### config.mk
export PLATFORM = ihp-sg13g2
export DESIGN_NAME = sobel_accumulator
export DESIGN_NICKNAME = d
export VERILOG_FILES = /design/src/rtl/sobel_pkg.sv /design/src/rtl/sobel_accumulator.sv
export SDC_FILE = /design/constraint.sdc
export NUM_CORES = 1
export LEC_CHECK = 0
export BUFFER_PORTS_ARGS = -buffer_cell sg13g2_buf_2
export CORE_MARGIN = 25
export CORE_UTILIZATION = 30
export DETAILED_ROUTE_END_ITERATION = 6
export GPL_ROUTABILITY_DRIVEN = 0
export PLACE_DENSITY = 0.44
export SLEW_MARGIN = 0
export SYNTH_ARGS = -nofsm -noshare
export SYNTH_HDL_FRONTEND = slang
export SYNTH_SLANG_ARGS = --single-unit
### constraint.sdc
create_clock -name clk_i -period 3.19 [get_ports clk_i]
set_input_delay 0.7975 -clock clk_i [delete_from_list [all_inputs] [get_ports clk_i]]
set_output_delay 0.7975 -clock clk_i [all_outputs]
set_load 0.05 [all_outputs]
### src/rtl/sobel_pkg.sv
// rtl/sobel_pkg.sv - Sobel window state, pixel order and gradient weight tables
package sobel_pkg;

    typedef enum logic {
        ACCUM  = 1'b0,
        RESULT = 1'b1
    } state_t;

    localparam int NumPix = 8;

    // Neighbour arrival order; the centre pixel is never transferred
    localparam int unsigned PIX_TL = 0;
    localparam int unsigned PIX_T  = 1;
    localparam int unsigned PIX_TR = 2;
    localparam int unsigned PIX_L  = 3;
    localparam int unsigned PIX_R  = 4;
    localparam int unsigned PIX_BL = 5;
    localparam int unsigned PIX_B  = 6;
    localparam int unsigned PIX_BR = 7;

    localparam int GX_WEIGHT [NumPix] = '{-1, 0, 1, -2, 2, -1, 0, 1};
    localparam int GY_WEIGHT [NumPix] = '{-1, -2, -1, 0, 0, 1, 2, 1};

endpackage

### src/rtl/sobel_accumulator.sv
// rtl/sobel_accumulator.sv - streams 8 neighbours, accumulates Gx/Gy and emits magnitude
// Optional feature macro: SOBEL_THRESHOLD_EN (binary edge flag instead of saturated magnitude)
module sobel_accumulator
    import sobel_pkg::*;
#(
    parameter int PixWidth  = 8,
    parameter int Threshold = 128
) (
    input  logic                       clk_i,
    input  logic                       rst_ni,
    input  logic                       pix_valid_i,
    output logic                       pix_ready_o,
    input  logic [PixWidth-1:0]        pix_data_i,
    input  logic                       abort_i,
    output logic                       res_valid_o,
    input  logic                       res_ready_i,
    output logic signed [PixWidth+2:0] res_gx_o,
    output logic signed [PixWidth+2:0] res_gy_o,
    output logic [PixWidth-1:0]        res_mag_o
);

    localparam int AccW = PixWidth + 3;
    localparam logic [PixWidth-1:0] MagMax = {PixWidth{1'b1}};

    state_t                 state, state_next;
    logic [2:0]             idx;
    logic signed [AccW-1:0] gx_acc, gy_acc;
    logic signed [AccW-1:0] pix_ext, gx_term, gy_term;
    logic [AccW-1:0]        gx_abs, gy_abs;
    logic [AccW:0]          mag_sum;
    logic                   pix_fire, res_fire, last_pix;

    // Weights are limited to 0, +-1, +-2, so a shift/negate replaces the multiplier
    function automatic logic signed [AccW-1:0] weigh(input int w, input logic signed [AccW-1:0] p);
        case (w)
            1:       return p;
            -1:      return -p;
            2:       return p <<< 1;
            -2:      return -(p <<< 1);
            default: return '0;
        endcase
    endfunction

    assign pix_ext  = signed'({3'b000, pix_data_i});
    assign gx_term  = weigh(GX_WEIGHT[idx], pix_ext);
    assign gy_term  = weigh(GY_WEIGHT[idx], pix_ext);
    assign pix_fire = pix_valid_i & pix_ready_o;
    assign res_fire = res_valid_o & res_ready_i;
    assign last_pix = (idx == 3'd7);

    always_ff @(posedge clk_i or negedge rst_ni) begin
        if (!rst_ni) begin
            state <= ACCUM;
        end else begin
            state <= state_next;
        end
    end

    always_comb begin
        state_next = state;
        if (abort_i) begin
            state_next = ACCUM;
        end else begin
            case (state)
                ACCUM:   if (pix_fire && last_pix) state_next = RESULT;
                RESULT:  if (res_fire) state_next = ACCUM;
                default: state_next = ACCUM;
            endcase
        end
    end

    always_comb begin
        pix_ready_o = (state == ACCUM);
        res_valid_o = (state == RESULT);
    end

    // Abort outranks both handshakes: the offered pixel or pending result is dropped
    always_ff @(posedge clk_i or negedge rst_ni) begin
        if (!rst_ni) begin
            idx    <= '0;
            gx_acc <= '0;
            gy_acc <= '0;
        end else if (abort_i || res_fire) begin
            idx    <= '0;
            gx_acc <= '0;
            gy_acc <= '0;
        end else if (pix_fire) begin
            idx    <= idx + 3'd1;
            gx_acc <= gx_acc + gx_term;
            gy_acc <= gy_acc + gy_term;
        end
    end

    assign res_gx_o = gx_acc;
    assign res_gy_o = gy_acc;
    assign gx_abs   = gx_acc[AccW-1] ? unsigned'(-gx_acc) : unsigned'(gx_acc);
    assign gy_abs   = gy_acc[AccW-1] ? unsigned'(-gy_acc) : unsigned'(gy_acc);
    assign mag_sum  = {1'b0, gx_abs} + {1'b0, gy_abs};

`ifdef SOBEL_THRESHOLD_EN
    always_comb begin
        res_mag_o = (mag_sum > (AccW+1)'(Threshold)) ? MagMax : '0;
    end
`else
    logic unused_threshold;
    assign unused_threshold = (Threshold != 0);

    always_comb begin
        res_mag_o = (|mag_sum[AccW:PixWidth]) ? MagMax : mag_sum[PixWidth-1:0];
    end
`endif

endmodule

==> impl_metrics.yaml, run 1 <==
sta:
  post-route-period-util_pct: 92.2
  drv_fanout: 0
  setup_ws_ns: 0.250
  slew_headroom_pct: 86.4
  drv_slew: 0
  final.setup.tns_ns: 0
  rsz0062_at_grt: "false"
  clock_skew_ns: 0.00378
  fmax_mhz: 340
  worstMarginPinSlew_ns: 0.342
  finalCriticalPeriod_ns: 2.94
  finalHoldViolCount: 0
  setup_viol: 0
yosys:
  ys_warn_count: 1
  syn-num-nets: 617
  synth-seq-cells: 26
  seq_area_frac_synth_pct: 18.2
  synth_cell_types: 34
  synthFlopType: "dfrbpq_1"
  synthCells: 604
  syn_avg_cell_area_um2: 11.6
  syn-cell-area_um2: 6990
flow_run:
  max_cap_violations: 0
floorplanning:
  core_um2: 22400
  pin_count: 45
  die_h_um: 203
  die-area_um2: 41100
  start_util_pct: 31.2
  nWellTaps: 0
  die_w_um: 203
  rows: 39
drt:
  routedWlPerCell_um: 26.2
  detail-route-antenna-nets: 0
  dr.pass1.iters: 4
  drt_iter0_drc: 183
  drc: 0
  vias_per_cell: 6.31
  finalWirelength_um: 17200
  dr_total_vias: 4145
place:
  hpwl_um: 14400
  dpl_worst_slack_ns: 0.0848
  io_buffers: 44
clock_tree:
  htree_levels: 2
  cts.clk_slew.worst_paths_ns: 0.03
  cts-buffers-inserted: 5
  hold_buffers: 0
  clock_latency_ns: 0.15
  clkSinkCount: 26
  root_buffer: "buf_8"
  clk_path_buf_depth: 2
  cts_tree: "done"
global_route:
  grt_usage_pct: 5.51
  overflow: 0
  antenna_found_initial: 0
  grt_pass1_vias: 4119
  grt_pass1_wl_um: 27200
  grt_max_degree: 9
pwr:
  power.total_mw: 1.74
  max-vdd-ir-drop_uv: 7040
  power_density_nw_per_um2: 234
  p_leak_nw: 956
layout:
  fill_cells: 1556
  finalNetCount: 670
  drive_gt1_share_pct: 9.74
  n_antenna_cell: 0
  final_core_util_pct: 33.1
  regArea_um2: 1270
  multi_input_area_um2: 4960
  syn_to_final_growth_pct: 6.13
critical_path:
  arrival_ns: 2.96
  cp.required_ns: 3.21
  crit_type: "in2reg"
  worstPathMaxFanout: 8
  start_kind: "input port"
  critPathCaptureType: "register"
status:
  status: "finished, final reports clean"
worst_hold_path:
  min_path_type: "reg2reg"
[where the power goes]
group / total [mW] / switching [mW] / internal, mW
clock network: 0.210 / 0.0907 / 0.118
registers: 0.571 / 0.0550 / 0.516
logic: 0.956 / 0.601 / 0.356
total: 1.74 / 0.746 / 0.989
[timing repair]
item                                    4_1_cts  5_1_grt
endpoints found under the setup margin        0        8
resized for setup                             0        1
setup buffers                                 0        3
[cells in the mapped netlist, types with 3 or more instances]
master | count | area, µm²
o21ai_1 | 66 | 599
inv_1 | 31 | 169
nor4_1 | 7 | 76.2
a21oi_1 | 35 | 318
nor2_1 | 46 | 334
buf_4 | 7 | 102
or3_1 | 9 | 114
dfrbpq_1 | 26 | 1270
and3_1 | 6 | 76.2
nor4_2 | 4 | 87.1
a21o_1 | 18 | 229
a22oi_1 | 29 | 315
mux2_1 | 9 | 163
nand3_1 | 15 | 136
or2_1 | 8 | 72.6
and2_1 | 18 | 163
nor2b_1 | 27 | 245
xnor2_1 | 39 | 566
buf_8 | 3 | 70.8
a221oi_1 | 15 | 218
nand4_1 | 14 | 152
nand2_1 | 59 | 428
buf_2 | 12 | 109
nand2b_1 | 19 | 172
buf_1 | 40 | 290
nand3b_1 | 4 | 50.8
nor3_1 | 14 | 127
xor2_1 | 14 | 203
[final timing paths]
path | end | startpoint | depth (start not counted) | slack, ns
max in group asynchronous | res_gx_o[0] | rst_ni | 3 | 1.73
setup reg to reg | res_gy_o[10] | idx[0] | 14 | 0.49
hold reg to reg | res_gy_o[3] | res_gy_o[3] | 2 | 0.32
min in group asynchronous | res_gx_o[6] | rst_ni | 1 | 0.89
hold / removal | res_gy_o[3] | res_gy_o[3] | 2 | 0.32
setup / recovery | res_gy_o[10] | pix_data_i[1] | 14 | 0.25
[sequential cells by signal, indices dropped and copies added (netlist names)]
signal,count
res_valid_o,1
res_gx_o,11
res_gy_o,11
idx,3
[through the flow]
step	hold slack [ns]	instance area (µm²)	std cells
floorplan	0.420	6990	604
global placement	0.318	7260	647
detailed placement	0.313	7260	647
CTS	0.323	7390	654
global route	0.347	7420	657
finish	0.320	7420	657
[critical path, cell delays in order]
cell	delay (ns)
buf_2	0.08
buf_1	0.15
and2_1	0.11
a221oi_1	0.18
nand3_1	0.18
a221oi_1	0.25
nor4_2	0.11
nor4_2	0.30
nor4_1	0.16
nor3_2	0.18
a21oi_2	0.09
mux2_1	0.16
o21ai_1	0.10
nor2b_1	0.12
[logic make-up after synthesis]
kind of cell | synth area share [%]
compound gates | 24.2
mux | 2.34
buf+inv | 10.8
simple gates | 33.4
flops | 18.2
xor+xnor | 11.0
[layer usage]
metal	share of wire [%]	track usage, %	routed length, µm	vias up
Metal4	1.3	0	229	0
Metal3	46	9.16	7950	45
Metal1	-	-	-	2202
Metal5	0	0	0	-
Metal2	52	13.3	9030	1898
[layout by cell type, fill, tap and decap left out, types with 14 or more instances in the layout]
cell / count
buf_1: 60
a21oi_1: 35
nor2b_1: 27
a22oi_1: 29
nand4_1: 14
o21ai_1: 66
and2_1: 18
xor2_1: 14
nor3_1: 14
dfrbpq_1: 26
a21o_1: 18
inv_1: 33
xnor2_1: 39
nand3_1: 15
nor2_1: 46
a221oi_1: 15
nand2b_1: 19
buf_2: 48
nand2_1: 59
[cell type report]
type,instances,area share [%]
clock buffer,5,1.59
clock inverter,2,0.147
inverter,33,2.47
multi-input combinational,483,66.9
sequential,26,17.2
timing repair buffer,108,11.7
(Power assumes the default switching activity.)
==> inputs of run 2 (changes only) <==
ABC_AREA = 1   (was default)
PLACE_DENSITY = 0.45   (was 0.44)
TNS_END_PERCENT = 1   (was default)
==> impl_metrics.yaml, run 2 <==
status:
  status: "finished, final reports clean"
clock_tree:
  clkSinkCount: 26
  cts.clk_slew.worst_paths_ns: 0.05
  root_buffer: "buf_4"
  cts-buffers-inserted: 5
  htree_levels: 2
  hold_buffers: 0
  clock_latency_ns: 0.20
  clk_path_buf_depth: 2
  cts_tree: "done"
yosys:
  synth_cell_types: 28
  ys_top_cells_by_count: "104 x nand2_1, 68 x inv_1, 51 x nor2_1, 45 x nand3_1, 36 x o21ai_1"
  synth-seq-cells: 26
  syn-num-nets: 508
  synth_top_area_share_pct: 23.7
  syn-cell-area_um2: 5370
  synthFlopType: "dfrbpq_1"
  syn_avg_cell_area_um2: 10.9
  seq_area_frac_synth_pct: 23.7
  synthCells: 495
  yosysTopAreaCell: "dfrbpq_1"
  yosys-top-cells-area: "dfrbpq_1 24%, nand2_1 14%, xnor2_1 8.6%"
  ys_warn_count: 1
  yosysMostFrequentCell: "nand2_1"
critical_path:
  r2r_cells: 20
  start_kind: "register"
  reg2reg_to: "res_gx_o[9]"
  critPathCaptureType: "primary output"
  r2r_slack_ns: 1.07
  crit_type: "reg2out"
  timing.rr.start: "idx[2]"
  worstPathMaxFanout: 8
  arrival_ns: 2.05
  cp.required_ns: 2.39
sta:
  slew_headroom_pct: 82.1
  setup_ws_ns: 0.341
  finalCriticalPeriod_ns: 2.85
  fmax_mhz: 351
  post-route-period-util_pct: 89.3
  final.setup.tns_ns: 0
  clock_skew_ns: 0.00217
  finalHoldViolCount: 0
  drv_fanout: 0
  worstMarginPinSlew_ns: 0.448
  setup_viol: 0
  rsz0062_at_grt: "false"
  worst_hold_slack_ns: 0.322
  drv_slew: 0
pwr:
  p_leak_nw: 746
  power_density_nw_per_um2: 227
  max-vdd-ir-drop_uv: 4560
global_route:
  grt_use_metal4_pct: 0
  antenna_found_initial: 0
  grt-busiest-layer: "Metal2"
  grt_pass1_vias: 3125
  globalRoutemetal2Util_pct: 12.6
  overflow: 0
  grt_usage_pct: 5.18
  grt_pass1_wl_um: 20200
  grt_max_degree: 9
  metal3_usage_pct: 8.56
worst_hold_path:
  worstHoldStart: "idx[2]"
  holdPathEnd: "idx[2]"
  min_path_type: "reg2reg"
  min_path_cells: 2
drt:
  vias_per_cell: 5.75
  dr_total_vias: 3142
  drt_iter0_drc: 106
  detail-route-antenna-nets: 0
  finalWirelength_um: 13000
  drc: 0
  dr.pass1.iters: 4
  routedWlPerCell_um: 23.8
layout:
  layout_common_cells: "104 x nand2_1, 70 x inv_1, 51 x nor2_1"
  regArea_um2: 1280
  fin_area_um2: 5790
  final_common_cell: "nand2_1"
  fill_cells: 1254
  syn_to_final_growth_pct: 7.73
  fin_cells: 546
  n_antenna_cell: 0
  drive_gt1_share_pct: 15.4
  finalNetCount: 559
  multi_input_area_um2: 3550
floorplanning:
  pin_count: 45
  rows: 35
  start_util_pct: 30.6
  die-area_um2: 33800
  nWellTaps: 0
  die_w_um: 184
  core_um2: 17600
  die_h_um: 184
place:
  placed_area_um2: 5700
  hpwl_um: 11100
  dpl.cell_count: 539
  dpl_worst_slack_ns: 0.433
  io_buffers: 44
flow_run:
  max_cap_violations: 0
==> run 2: repair_timing <==
action	in CTS	in global routing
setup endpoints to repair	0	7
setup buffers	0	0
resized for setup	0	2
==> run 2: metal layers <==
metal   vias up  part of all wire, %  wire (µm)
Metal5        -                 0.20         26
Metal2     1406                   53       6850
Metal4        4                 0.86        112
Metal1     1697                    -          -
Metal3       35                   46       5990
==> run 2: worst max-delay path by stage <==
stage                         to  cells past startpoint  slack, ns          from
global route        res_mag_o[0]                     19       0.02  res_gx_o[10]
finish              res_mag_o[4]                     19       0.34  res_gx_o[10]
CTS                 res_mag_o[6]                     19       0.19  res_gx_o[10]
global placement    res_mag_o[2]                     19       0.46  res_gx_o[10]
floorplan           res_mag_o[1]                     19       0.48  res_gy_o[10]
detailed placement  res_mag_o[6]                     19       0.43  res_gx_o[10]
==> run 2: where the power goes <==
part | switching [mW] | internal [mW] | total [mW]
sequential | 0.0330 | 0.493 | 0.526
clock | 0.0787 | 0.0601 | 0.139
combinational | 0.431 | 0.218 | 0.649
==> run 2: cell type report <==
cell class,count,share of cell area (%)
timing repair buffer,55,8.27
sequential,26,22.1
multi-input combinational,386,61.3
clock inverter,2,0.188
clock buffer,5,1.25
inverter,72,6.89
==> run 2: cell families (layout without fill, tap and decap cells) <==
kind of cell,Yosys count,after routing,synth area share [%]
XOR/XNOR,35,35,9.45
AO/OA/AOI/OAI,69,69,12.4
buffers and inverters,83,134,10.2
flip-flops,26,26,23.7
AND/OR/NAND/NOR,282,282,44.2
==> run 2: worst max-delay path, stage by stage (launching register included) <==
cell	delay [ns]
dfrbpq_2	0.25
inv_2	0.09
a21oi_1	0.12
a22oi_1	0.12
xor2_1	0.14
nand2_1	0.05
o21ai_1	0.07
nand2_1	0.05
nand2_1	0.08
nand2_1	0.04
nand2_1	0.08
nand2_1	0.05
nand2_1	0.08
nand2_1	0.05
nand2_1	0.08
nand2_1	0.04
nand2_1	0.07
a21oi_2	0.16
nand2_1	0.08
buf_2	0.15
==> run 2: per-stage QoR <==
step / power [mW] / utilization (%)
final: 1.31 / 32.9
after global placement: 1.19 / 32.4
after detailed placement: 1.19 / 32.4
after CTS: 1.33 / 32.9
after global routing: 1.40 / 32.9
after floorplan: 1.03 / -
==> inputs of run 3 (changes only) <==
CTS_BUF_LIST = sg13g2_buf_8   (was default)
SETUP_SLACK_MARGIN = 0.2   (was default)
==> impl_metrics.yaml, run 3 (synthesis results as in run 2) <==
status:
  status: "finished, final reports clean"
floorplanning:
  rows: 35
  die-area_um2: 33800
  die_w_um: 184
  nWellTaps: 0
  core_um2: 17600
  pin_count: 45
  start_util_pct: 30.6
  die_h_um: 184
clock_tree:
  cts.clk_slew.worst_paths_ns: 0.03
  cts-buffers-inserted: 5
  htree_levels: 2
  cts_tree: "done"
  clkSinkCount: 26
  clk_path_buf_depth: 2
  hold_buffers: 0
  clock_latency_ns: 0.14
  root_buffer: "buf_8"
global_route:
  grt_max_degree: 9
  grt_usage_pct: 5.19
  antenna_found_initial: 0
  overflow: 0
  grt_pass1_vias: 3121
  grt_pass1_wl_um: 20200
drt:
  finalWirelength_um: 13000
  vias_per_cell: 5.73
  routedWlPerCell_um: 23.8
  drt_iter0_drc: 115
  detail-route-antenna-nets: 0
  dr_total_vias: 3135
  dr.pass1.iters: 4
  drc: 0
place:
  io_buffers: 44
  hpwl_um: 11100
  dpl.cell_count: 539
critical_path:
  slowest_delay_ns: 0.20
  cp.depth: 19
  r2r_cells: 20
  critPathCaptureType: "primary output"
  crit_path_end: "res_mag_o[1]"
  crit_type: "reg2out"
  path_delay_family: "simple AND/OR/NAND/NOR gates"
  r2r_slack_ns: 1.06
  cp_slowest_cell: "dfrbpq_1"
  worstPathMaxFanout: 7
  timing.rr.start: "idx[2]"
  arrival_ns: 1.95
  path_cells: "inv_1, a21oi_1, a22oi_1, xor2_1, nand2_1, o21ai_1, nand2_1, nand2_1, nand2_1, nand2_1, nand2_1, nand2_1, nand2_1, nand2_1, nand2_1, nand2_1, a21oi_2, nand2_1, buf_2"
  path_common_cell: "nand2_1"
  cp.required_ns: 2.39
  start_kind: "register"
  path_buf_inv: 2
  cp-startpoint: "res_gy_o[1]"
  reg2reg_to: "res_gx_o[9]"
layout:
  final_core_util_pct: 33.4
  drive_gt1_share_pct: 15.9
  fill_cells: 1247
  regArea_um2: 1280
  syn_to_final_growth_pct: 9.39
  layout_common_cells: "104 x nand2_1, 68 x inv_1, 51 x nor2_1"
  fin_cells: 547
  n_antenna_cell: 0
  final_common_cell: "nand2_1"
  multi_input_area_um2: 3560
  finalNetCount: 560
sta:
  clock_skew_ns: 0.000905
  worstMarginPinSlew_ns: 0.456
  setup_viol: 0
  slew_headroom_pct: 81.8
  fmax_mhz: 364
  drv_fanout: 0
  drv_slew: 0
  finalCriticalPeriod_ns: 2.75
  finalHoldViolCount: 0
  post-route-period-util_pct: 86.1
  final.setup.tns_ns: 0
  rsz0062_at_grt: "true"
worst_hold_path:
  min_path_type: "reg2reg"
pwr:
  max-vdd-ir-drop_uv: 5260
  power.total_mw: 1.40
  power_density_nw_per_um2: 238
  p_leak_nw: 743
flow_run:
  max_cap_violations: 0
-- run 3: cell count changes in the layout (fill, tap and decap cells not counted), sizes merged --
cell,before,now
buf,60,61
-- run 3: worst min-delay path by stage --
stage / start / endpoint / slack (ns) / cells past startpoint
2_1_floorplan: idx[2] / res_valid_o / 0.37 / 3
3_3_place_gp: idx[2] / idx[2] / 0.31 / 2
3_5_place_dp: idx[2] / idx[2] / 0.31 / 2
4_1_cts: idx[2] / idx[2] / 0.32 / 2
5_1_grt: idx[2] / res_valid_o / 0.34 / 2
6_report: idx[2] / idx[2] / 0.32 / 2
-- run 3: per-layer routing --
layer | global-route usage, % | routed length (µm) | up-vias
Metal1 | - | - | 1699
Metal4 | 0 | 52 | 0
Metal2 | 12.6 | 6950 | 1413
Metal5 | 0 | 0 | -
Metal3 | 8.58 | 6010 | 23
-- run 3: final cells by class --
cell class,instances,area share [%]
Sequential cell,26,21.7
Timing Repair Buffer,56,8.73
Clock buffer,5,2.01
Multi-Input combinational cell,386,60.5
Inverter,72,6.85
Clock inverter,2,0.185
-- run 3: stage by stage --
stage,cell area [µm²],hold slack [ns],setup slack (ns)
global placement,5700,0.314,0.462
CTS,5830,0.318,0.254
global route,5880,0.343,0.179
detailed placement,5700,0.310,0.433
finish,5880,0.317,0.443
floorplan,5370,0.367,0.482
-- run 3: worst min-delay path, delay by kind of cell, from the launching register on --
kind | cells | cell delay (ns)
flip-flops | 1 | 0.19
AND/OR/NAND/NOR | 2 | 0.10
-- run 3: timing repair --
action / 4_1_cts / 5_1_grt
endpoints found under the setup margin: 0 / 8
resized for setup: 0 / 10
setup buffers: 0 / 1
-- run 3: report_power, final --
part	internal, mW	total [mW]	switching (mW)
sequential	0.495	0.529	0.0337
clock	0.118	0.206	0.0873
combinational	0.231	0.665	0.434
